===== config.mk =====
export PLATFORM = ihp-sg13g2
export DESIGN_NAME = instr_fetch_unit
export DESIGN_NICKNAME = d
export VERILOG_FILES = /design/src/rtl/instr_fetch_unit.sv
export SDC_FILE = /design/constraint.sdc
export NUM_CORES = 1
export LEC_CHECK = 0
export BUFFER_PORTS_ARGS = -buffer_cell sg13g2_buf_4
export CAP_MARGIN = 40
export CORE_ASPECT_RATIO = 0.7
export CORE_MARGIN = 24
export CORE_UTILIZATION = 50
export DETAILED_ROUTE_END_ITERATION = 10
export PLACE_DENSITY = 0.85
export SLEW_MARGIN = 20
export SYNTH_ARGS = -nofsm -noshare
export SYNTH_HDL_FRONTEND = slang
export SYNTH_SLANG_ARGS = --single-unit

===== constraint.sdc =====
create_clock -name clk -period 1.1 [get_ports clk]
set_input_delay 0.22 -clock clk [delete_from_list [all_inputs] [get_ports clk]]
set_output_delay 0.22 -clock clk [all_outputs]
set_load 0.05 [all_outputs]

===== src/rtl/instr_fetch_unit.sv =====
// Instruction fetch front end: program counter, ROM address, instruction register and the
// immediate register for 2-word instructions, driven by the control FSM's PC/IR strobes.
module instr_fetch_unit #(
  parameter int unsigned ADDR_W = 8,
  parameter int unsigned DATA_W = 16
) (
  input  logic              clk,
  input  logic              rst_n,
  input  logic              en,
  input  logic              pc_load,
  input  logic              pc_inc,
  input  logic              ins_load,
  input  logic              jmp_en,
  input  logic [ADDR_W-1:0] jmp_addr,
  output logic [ADDR_W-1:0] rom_addr,
  input  logic [DATA_W-1:0] rom_data,
  output logic [3:0]        opcode,
  output logic [2:0]        op1_addr,
  output logic [2:0]        op2_addr,
  output logic [DATA_W-1:0] imm_data,
  output logic              imm_valid,
  output logic [ADDR_W-1:0] pc_hold,
  output logic              second_word,
  output logic              halted
);

  localparam logic [3:0] OpMvi  = 4'b1100;
  localparam logic [3:0] OpLda  = 4'b1101;
  localparam logic [3:0] OpHalt = 4'b1111;

  typedef enum logic [1:0] {
    StWord0,
    StWord1,
    StHalt
  } state_e;

  state_e            state_q, state_d;
  logic [ADDR_W-1:0] pc_q, pc_d;
  logic [ADDR_W-1:0] pc_hold_q, pc_hold_d;
  logic [DATA_W-1:0] ir_q, ir_d;
  logic [DATA_W-1:0] imm_q, imm_d;
  logic              imm_valid_q, imm_valid_d;
  logic [3:0]        rom_opcode;

  assign rom_opcode = rom_data[15:12];

  always_comb begin
    state_d     = state_q;
    pc_d        = pc_q;
    pc_hold_d   = pc_hold_q;
    ir_d        = ir_q;
    imm_d       = imm_q;
    imm_valid_d = imm_valid_q;

    if (!en) begin
      // Dropping enable abandons a pending second word, but never leaves HALT.
      if (state_q != StHalt) begin
        state_d = StWord0;
      end
      imm_valid_d = 1'b0;
    end else begin
      if (pc_load) begin
        pc_hold_d = pc_q;
      end

      if (state_q != StHalt) begin
        if (ins_load) begin
          if (state_q == StWord0) begin
            ir_d        = rom_data;
            imm_valid_d = 1'b0;
            unique case (rom_opcode)
              OpMvi, OpLda: state_d = StWord1;
              OpHalt:       state_d = StHalt;
              default:      state_d = StWord0;
            endcase
          end else begin
            imm_d       = rom_data;
            imm_valid_d = 1'b1;
            state_d     = StWord0;
          end
        end

        // A jump overrides whatever state the captured word selected.
        if (jmp_en) begin
          pc_d        = jmp_addr;
          state_d     = StWord0;
          imm_valid_d = 1'b0;
        end else if (pc_inc) begin
          pc_d = pc_q + ADDR_W'(1);
        end
      end
    end
  end

  always_ff @(posedge clk or negedge rst_n) begin
    if (!rst_n) begin
      state_q     <= StWord0;
      pc_q        <= '0;
      pc_hold_q   <= '0;
      ir_q        <= '0;
      imm_q       <= '0;
      imm_valid_q <= 1'b0;
    end else begin
      state_q     <= state_d;
      pc_q        <= pc_d;
      pc_hold_q   <= pc_hold_d;
      ir_q        <= ir_d;
      imm_q       <= imm_d;
      imm_valid_q <= imm_valid_d;
    end
  end

  assign rom_addr    = pc_q;
  assign opcode      = ir_q[15:12];
  assign op1_addr    = ir_q[11:9];
  assign op2_addr    = ir_q[8:6];
  assign imm_data    = imm_q;
  assign imm_valid   = imm_valid_q;
  assign pc_hold     = pc_hold_q;
  assign second_word = (state_q == StWord1);
  assign halted      = (state_q == StHalt);

endmodule


# Word level (Yosys, flattened, before mapping)
# Cells that the tools add are included.
[word_totals] out_inout_bits=45 elab_cells=39 register_bits=51 inputBits=31
[op_classes] n_mux=14 n_eq_ne=8 bitwise_logic=1 reduce_logical=9 n_addsub=1
[ops] op="$mux W8" n=2
[ops] op="$eq A4 B4 Y1 const B" n=3
[ops] op="$mux W2" n=6
[ops] op="$add A8 B1 Y8 const B" n=1
[ops] op="$reduce_and A4 Y1" n=2
[ops] op="$reduce_and A2 Y1" n=3
[ops] op="$mux W1" n=5
[ops] op="$pmux W2 S2" n=1
[ops] op="$ne A3 B1 Y1 const B" n=1
[ops] op="$reduce_and A3 Y1" n=1
[ops] op="$eq A2 B1 Y1 const B" n=1
[ops] op="$eq A2 B2 Y1 const B" n=1
[ops] op="$logic_not A2 Y1" n=1
[ops] op="$ne A2 B1 Y1 const B" n=1
[ops] op="$ne A2 B2 Y1 const B" n=1
[ops] op="$reduce_bool A2 Y1" n=1
[ops] op="$reduce_or A2 Y1" n=1
[ops] op="$not A1 Y1" n=1

# Longest topological paths before layout
# Gate-level depths: netlist (run 1).
[logic_depth] depth_word=8 ltp_mapped=5 mapped_depth_nobuf=4

# Least setup slack after synthesis (run 1)
# No wires, ideal clock.
[synth_path] path_type="flip-flop to flip-flop" startpoint="register pc_q[1], in the netlist rom_addr[1]" endpoint="register pc_q[7], in the netlist rom_addr[7]" period_less_slack_ps=1200 path_stages_with_launch=6 arrival_time_ps=1078 setup_time_ps=122 slack_ps=-100 cell_sequence="dfrbpq_1 and4_1 buf_8 nand4_1 or4_1 nand4_1"
[synth_via] elab_chain_cells=3
[synth_lines] item="start, declared" line_no="38" text="logic [ADDR_W-1:0] pc_q, pc_d;"
[synth_lines] item="start signal, assigned" line_no="105" text="pc_q <= pc_d;"
[synth_lines] item="$add A8 B1 Y8" line_no="89" text="pc_d = pc_q + ADDR_W'(1);"
[synth_lines] item="$mux W8" line_no="88" text="end else if (pc_inc) begin"
[synth_lines] item="$mux W8" line_no="84" text="if (jmp_en) begin"
# Every way passes these cells. The select of a mux whose other input is x is not followed.
# A chain may end at the register's enable or synchronous reset.

# Worst setup path in the final report (run 1)
[layout_path] startpoint="register pc_q[2], in the netlist rom_addr[2]" endpoint="register pc_q[7], in the netlist rom_addr[7]"
# The elaborated chain is that of the path after synthesis.

==> reports/qor.log, run 1 <==
[critical_path] cell count of the worst reg-to-reg path 4
[clock_network] root buffer cell sg13g2_buf_4
[routing] ANT nets after route 0
[cells_and_area] share of cells above drive strength 1 0.373
[logic_synthesis] Synth Warn # 1
[clock_network] Clock transition at path regs 0.05 ns
[critical_path] worst reg2reg endpoint rom_addr[7]
[critical_path] most prevalent standard cell on the critical path sg13g2_nand4_1
[cells_and_area] number of diodes 0
[logic_synthesis] mean instance size in the synthesized netlist 21.7 µm²
[logic_synthesis] xor and xnor area share after synthesis 0
[sta] pins over their fanout limit 0
[cells_and_area] filler-free cell count of the finished design 268
[cells_and_area] fin area 0.00493 mm²
[critical_path] CP Launch Type flop
[routing] drt first-iter violations 82
[clock_network] Clock Sink Count 45
[floorplanning] die span in y 119 µm
[logic_synthesis] area fraction of the dominant cell type after synthesis 0.616
[critical_path] data required time at the worst endpoint 1.21 ns
[sta] min cycle time layout 1.01 ns
[placement] Post-DP HPWL 6610 µm
[logic_synthesis] multiplexer share of the synthesized area 0.158
[logic_synthesis] largest area contributor in the synthesized netlist sg13g2_dfrbpq_1
[placement] Port-buffer cells 75
[floorplanning] core area 0.00686 mm²
[cells_and_area] Final Net Count 294
[worst_hold_path] Cells on Worst Hold Path 2
[logic_synthesis] largest family of logic cells by synthesized area multiplexers
[critical_path] Critical Path Max Stage Delay 0.23 ns
[sta] RSZ-0062 raised after global routing no
[logic_synthesis] Seq/Total Area, Yosys 0.616
[pwr] VDD IR max 13.4 mV
[sta] Highest Clock Rate 989 MHz
[critical_path] type of the setup path with the least slack reg -> reg
[worst_hold_path] hold endpoint imm_valid
[clock_network] Setup Fix Bufs, Post-CTS 0
[logic_synthesis] most used flip-flop cell after synthesis sg13g2_dfrbpq_1
[placement] Placed Cells 251
[critical_path] CP max-delay cell sg13g2_dfrbpq_2
[floorplanning] I/O pin count 76
[sta] Tightest Pin Transition 0.238 ns
[logic_synthesis] synthesized net count 196
[grt] global-route total usage across every layer 0.0616
[floorplanning] Total Die Area 0.0177 mm²
[placement] final weighted congestion in routability-driven placement 0.561
[grt] largest net degree at the start of global routing 9
[routing] Vias per Instance 5.65
[sta] count of endpoints failing hold in the final timing report 0
[critical_path] reg-to-reg slack, setup 0.09 ns
[clock_network] deepest level of the CTS H-tree 3
[floorplanning] number of standard-cell rows in the floorplan 18
[outcome] run status complete, no violations
[clock_network] clock tree from TritonCTS done
[floorplanning] num tapcells 0
[logic_synthesis] top cells by count, synth sg13g2_dfrbpq_1, sg13g2_mux2_1, sg13g2_o21ai_1
[logic_synthesis] post-synthesis instance area 0.00358 mm²
[logic_synthesis] Cells after Synth 165
[floorplanning] Die X-Extent 149 µm
[critical_path] critical path capture point type flop
[grt] wire length of the first global-routing pass 11700 µm
[clock_network] maximum clock path buffer count 2
[critical_path] startpoint of the most critical register-to-register path rom_addr[2]
[critical_path] Cell Chain, Critical Path and4_1 -> nand4_1 -> or4_1 -> nand4_1
[routing] Vias 1514
[sta] final worst path period share 0.919
[job] Max Cap Viol 0
[critical_path] Arrival @ worst endpoint 1.12 ns
[sta] Layout Skew 0.00693 ns
[logic_synthesis] cell with the most instances after synthesis sg13g2_dfrbpq_1
[logic_synthesis] flop and latch count out of synthesis 45
[logic_synthesis] Unique masters post-synth 26
[floorplanning] starting density of the core 0.521
[routing] Pre-Repair DR Iteration Count 4
[logic_synthesis] Simple-Gate Fraction of Synth Area 0.130
[cells_and_area] layout-stage area growth over the synthesis result 38.0%
[clock_network] cts-stage hold buffer count 0
[worst_hold_path] HP Class in -> reg
[grt] residual overflow from global routing 0
[sta] max-slew violation count 0
[pwr] PD cells 1300 mW/mm²
[routing] Post-Route WL 7900 µm
[clock_network] number of buffers created by CTS 9
[sta] number of setup violations in the final report 0
[routing] wire length per cell after detailed routing 29.5 µm
[logic_synthesis] main area contributors after synthesis sg13g2_dfrbpq_1, sg13g2_mux2_1, sg13g2_o21ai_1
[clock_network] Resize count post-CTS 0
[critical_path] top fanout value on the critical path 6
[sta] Total Negative Setup Slacks 0 ns
[grt] antenna violations before repair 0
[grt] vias in the first global route 1604
[sta] worst slew margin relative to its limit 0.905
[clock_network] later-pin clock latency in the skew report 0.23 ns
[routing] remaining routing DRC violations 0
[pwr] Leakage 161 nW
[worst_hold_path] hold_sp en
[logic_synthesis] compound-gate portion of the synthesized area 0.0639
[placement] placed cell area 0.00475 mm²
where the power goes:
group,total (W),internal [W],switching (W)
Clock,0.000720,0.000350,0.000370
Sequential,0.00328,0.00301,0.000278
Combinational,0.00240,0.000950,0.00145
Total,0.00640,0.00431,0.00210
how the worst max path moves through the flow:
stage	from	endpoint	slack (ns)	cells after the start
after global routing	state_q[0]	second_word	0.009	3
after global placement	en	ir_q[9]	0.13	4
after detailed placement	en	imm_data[15]	0.10	4
after CTS	state_q[1]	halted	0.03	2
after floorplan	rom_addr[1]	rom_addr[7]	0.02	5
final	rom_addr[2]	rom_addr[7]	0.09	4
layout make-up:
cell class	count	area, µm²
Clock buffer	13	160
Clock inverter	3	16.3
Fill cell	307	1930
Inverter	7	38.1
Multi-Input combinational cell	105	1260
Sequential cell	45	2210
Timing Repair Buffer	95	1250
layout by cell type, fill, tap and decap left out, drive strengths merged:
cell type / synthesis / final
a21oi: 4 / 4
a22oi: 6 / 6
and2: 2 / 2
and3: 1 / 1
and4: 2 / 2
buf: 8 / 108
dfrbpq: 45 / 45
inv: 7 / 10
mux2: 31 / 31
nand2: 11 / 11
nand2b: 4 / 4
nand3: 8 / 8
nand3b: 1 / 1
nand4: 3 / 3
nor2: 6 / 6
nor2b: 5 / 5
nor3: 3 / 3
nor4: 1 / 1
o21ai: 14 / 14
or2: 1 / 1
or4: 2 / 2
cells by family after synthesis:
kind of cell / after synthesis
compound gates: 24
flops: 45
mux: 31
buf+inv: 15
simple gates: 50
worst max-delay path: cells and delay by family, from the launching register on:
family / cells / cell delay [ns]
simple gates: 4 / 0.65
flops: 1 / 0.23
stage by stage:
stage / total power (W) / util / worst slack (ns) / hold WS (ns)
6_report: 0.00640 / 0.719 / 0.0893 / 0.170
5_1_grt: 0.00665 / 0.719 / 0.00914 / 0.153
4_1_cts: 0.00645 / 0.718 / 0.0311 / 0.164
3_5_place_dp: 0.00574 / 0.693 / 0.103 / 0.279
3_3_place_gp: 0.00569 / 0.693 / 0.126 / 0.275
2_1_floorplan: 0.00469 / - / 0.0165 / 0.310
registers in the layout, indices dropped and copies added (netlist names):
signal     cells
imm_valid      1
pc_hold        8
imm_data      16
rom_addr       8
ir_q          10
state_q        2
per-layer routing:
layer,wire length (µm),global-route usage,vias to the layer above
Metal1,-,-,822
Metal2,4390,0.153,680
Metal5,0,0,-
Metal4,59,0,0
Metal3,3460,0.0992,12
Power figures use the tool's default switching activity.
==> run 2: changes to the inputs <==
- CORE_MARGIN: 24 -> default
- CORE_UTILIZATION: 50 -> 45
- PLACE_DENSITY: 0.85 -> 0.78
==> reports/qor.log, run 2 (synthesis results as in run 1) <==
[outcome] run status complete, no violations
[worst_hold_path] hold endpoint imm_valid
[job] Max Cap Viol 0
[routing] drt first-iter violations 67
[sta] number of setup violations in the final report 0
[routing] Post-Route WL 7350 µm
[routing] Vias 1494
[pwr] Leakage 206 nW
[critical_path] startpoint of the most critical register-to-register path state_q[1]
[clock_network] later-pin clock latency in the skew report 0.23 ns
[clock_network] maximum clock path buffer count 2
[sta] worst slew margin relative to its limit 0.889
[routing] remaining routing DRC violations 0
[pwr] Internal Pwr Total 0.00431 W
[routing] wire length per cell after detailed routing 26.7 µm
[pwr] total power after layout 0.00637 W
[sta] Highest Clock Rate 1000 MHz
[worst_hold_path] HP Class in -> reg
[pwr] fraction of power consumed by the clock network 0.110
[critical_path] worst reg2reg endpoint rom_addr[5]
[floorplanning] core area 0.00762 mm²
[critical_path] data required time at the worst endpoint 0.88 ns
[sta] count of endpoints failing hold in the final timing report 0
[routing] Pre-Repair DR Iteration Count 4
[sta] RSZ-0062 raised after global routing no
[grt] residual overflow from global routing 0
[pwr] combinational share of power 0.372
[grt] largest net degree at the start of global routing 9
[cells_and_area] most common cell after layout, fill and taps aside sg13g2_buf_4
[sta] Layout Skew 0.00660 ns
[sta] final worst path period share 0.905
[critical_path] CP max-delay cell sg13g2_dfrbpq_1
[sta] worst hold slack 0.168 ns
[sta] Tightest Pin Transition 0.278 ns
[clock_network] deepest level of the CTS H-tree 3
[grt] global-route total usage across every layer 0.0664
[routing] ANT nets after route 0
[critical_path] reg-to-reg slack, setup 0.14 ns
[clock_network] clock tree from TritonCTS done
[worst_hold_path] Cells on Worst Hold Path 2
[floorplanning] Die X-Extent 142 µm
[critical_path] Worst Path Buf+Inv 1
[pwr] VDD IR max 27.4 mV
[sta] max-slew violation count 0
[placement] final weighted congestion in routability-driven placement 0.491
[floorplanning] num tapcells 0
[placement] Post-DP HPWL 6150 µm
[cells_and_area] layout-stage area growth over the synthesis result 40.0%
[cells_and_area] number of diodes 0
[sta] min cycle time layout 0.995 ns
[cells_and_area] commonest non-fill, non-tap cells in the layout sg13g2_buf_4, sg13g2_dfrbpq_1, sg13g2_mux2_1, sg13g2_buf_1, sg13g2_o21ai_1
[critical_path] Critical Path Max Stage Delay 0.23 ns
[pwr] switching share of total power 0.323
[pwr] PD cells 1270 mW/mm²
[clock_network] Clock transition at path regs 0.04 ns
[worst_hold_path] hold_sp en
[pwr] sequential fraction of design power 0.518
[clock_network] Clock Sink Count 45
[placement] Port-buffer cells 75
[floorplanning] Total Die Area 0.0155 mm²
[cells_and_area] Final Net Count 301
[floorplanning] starting density of the core 0.469
[critical_path] critical path capture point type output port
[grt] wire length of the first global-routing pass 11200 µm
[cells_and_area] flip-flop count of the largest register after layout 16
[critical_path] Cell Chain, Critical Path nor2b_2 -> buf_4
[critical_path] type of the setup path with the least slack reg -> out
[floorplanning] I/O pin count 76
[critical_path] CP Launch Type flop
[floorplanning] die span in y 110 µm
[clock_network] number of buffers created by CTS 9
[grt] vias in the first global route 1610
[clock_network] root buffer cell sg13g2_buf_4
[grt] antenna violations before repair 0
[pwr] net switching power 0.00206 W
[critical_path] kind of cell with the highest combined delay on the critical path flip-flops
[clock_network] cts-stage hold buffer count 0
[critical_path] Arrival @ worst endpoint 0.78 ns
[sta] pins over their fanout limit 0
[critical_path] top fanout value on the critical path 5
[sta] Total Negative Setup Slacks 0 ns
[critical_path] cell count of the worst reg-to-reg path 5
[routing] Vias per Instance 5.43
[floorplanning] number of standard-cell rows in the floorplan 19
[cells_and_area] share of cells above drive strength 1 0.360
## run 2: cell types whose count changed in the layout (fill, tap and decap cells not counted)
| cell | before | now |
|---|---|---|
| sg13g2_buf_1 | 15 | 23 |
| sg13g2_buf_2 | 9 | 5 |
| sg13g2_buf_4 | 84 | 86 |
| sg13g2_buf_8 | 0 | 1 |
## run 2: layout make-up
class	count	area, µm²
clock buffer	13	160
clock inverter	3	16.3
fill	356	2610
inverter	7	38.1
multi-input combinational	105	1260
sequential	45	2210
timing repair buffer	102	1320
## run 2: per-stage QoR
stage	area, µm²	setup WS [ns]	cells	utilization
floorplan	3580	0.0165	165	-
CTS	4990	0.0427	273	0.655
detailed placement	4820	0.119	257	0.632
global route	5010	0.0389	275	0.657
finish	5010	0.105	275	0.657
global placement	4820	0.126	257	0.632
## run 2: worst max-delay path by stage
| stage | end | slack [ns] | from | cells after the start |
|---|---|---|---|---|
| 6_report | halted | 0.10 | state_q[1] | 2 |
| 4_1_cts | halted | 0.04 | state_q[1] | 2 |
| 5_1_grt | second_word | 0.04 | state_q[0] | 3 |
| 3_3_place_gp | state_q[1] | 0.13 | en | 5 |
| 3_5_place_dp | imm_data[3] | 0.12 | en | 5 |
| 2_1_floorplan | rom_addr[7] | 0.02 | rom_addr[1] | 5 |
## run 2: routing by layer
| metal | track usage | routed length [µm] | vias up |
|---|---|---|---|
| Metal5 | 0 | 7 | - |
| Metal4 | 0 | 23 | 2 |
| Metal3 | 0.109 | 3350 | 12 |
| Metal2 | 0.161 | 3970 | 645 |
| Metal1 | - | - | 835 |
## run 2: timing repair
item,in CTS,in global routing
setup buffers,0,2
setup endpoints to repair,0,1
gates resized for setup,0,0
## run 2: power groups by stage
stage / logic, W / clock network [W] / registers [W]
final: 0.00237 / 0.000703 / 0.00330
after floorplan: 0.000486 / 0 / 0.00420
after global placement: 0.00235 / 0 / 0.00333
after global routing: 0.00248 / 0.000786 / 0.00336
after detailed placement: 0.00238 / 0 / 0.00334
after CTS: 0.00239 / 0.000722 / 0.00331
## run 2: worst register-to-register path: stages (launching register included)
cell             delay, ns
sg13g2_dfrbpq_1       0.23
sg13g2_nor2b_2        0.17
sg13g2_nand3b_1       0.11
sg13g2_buf_1          0.16
sg13g2_a22oi_1        0.10
sg13g2_o21ai_1        0.05
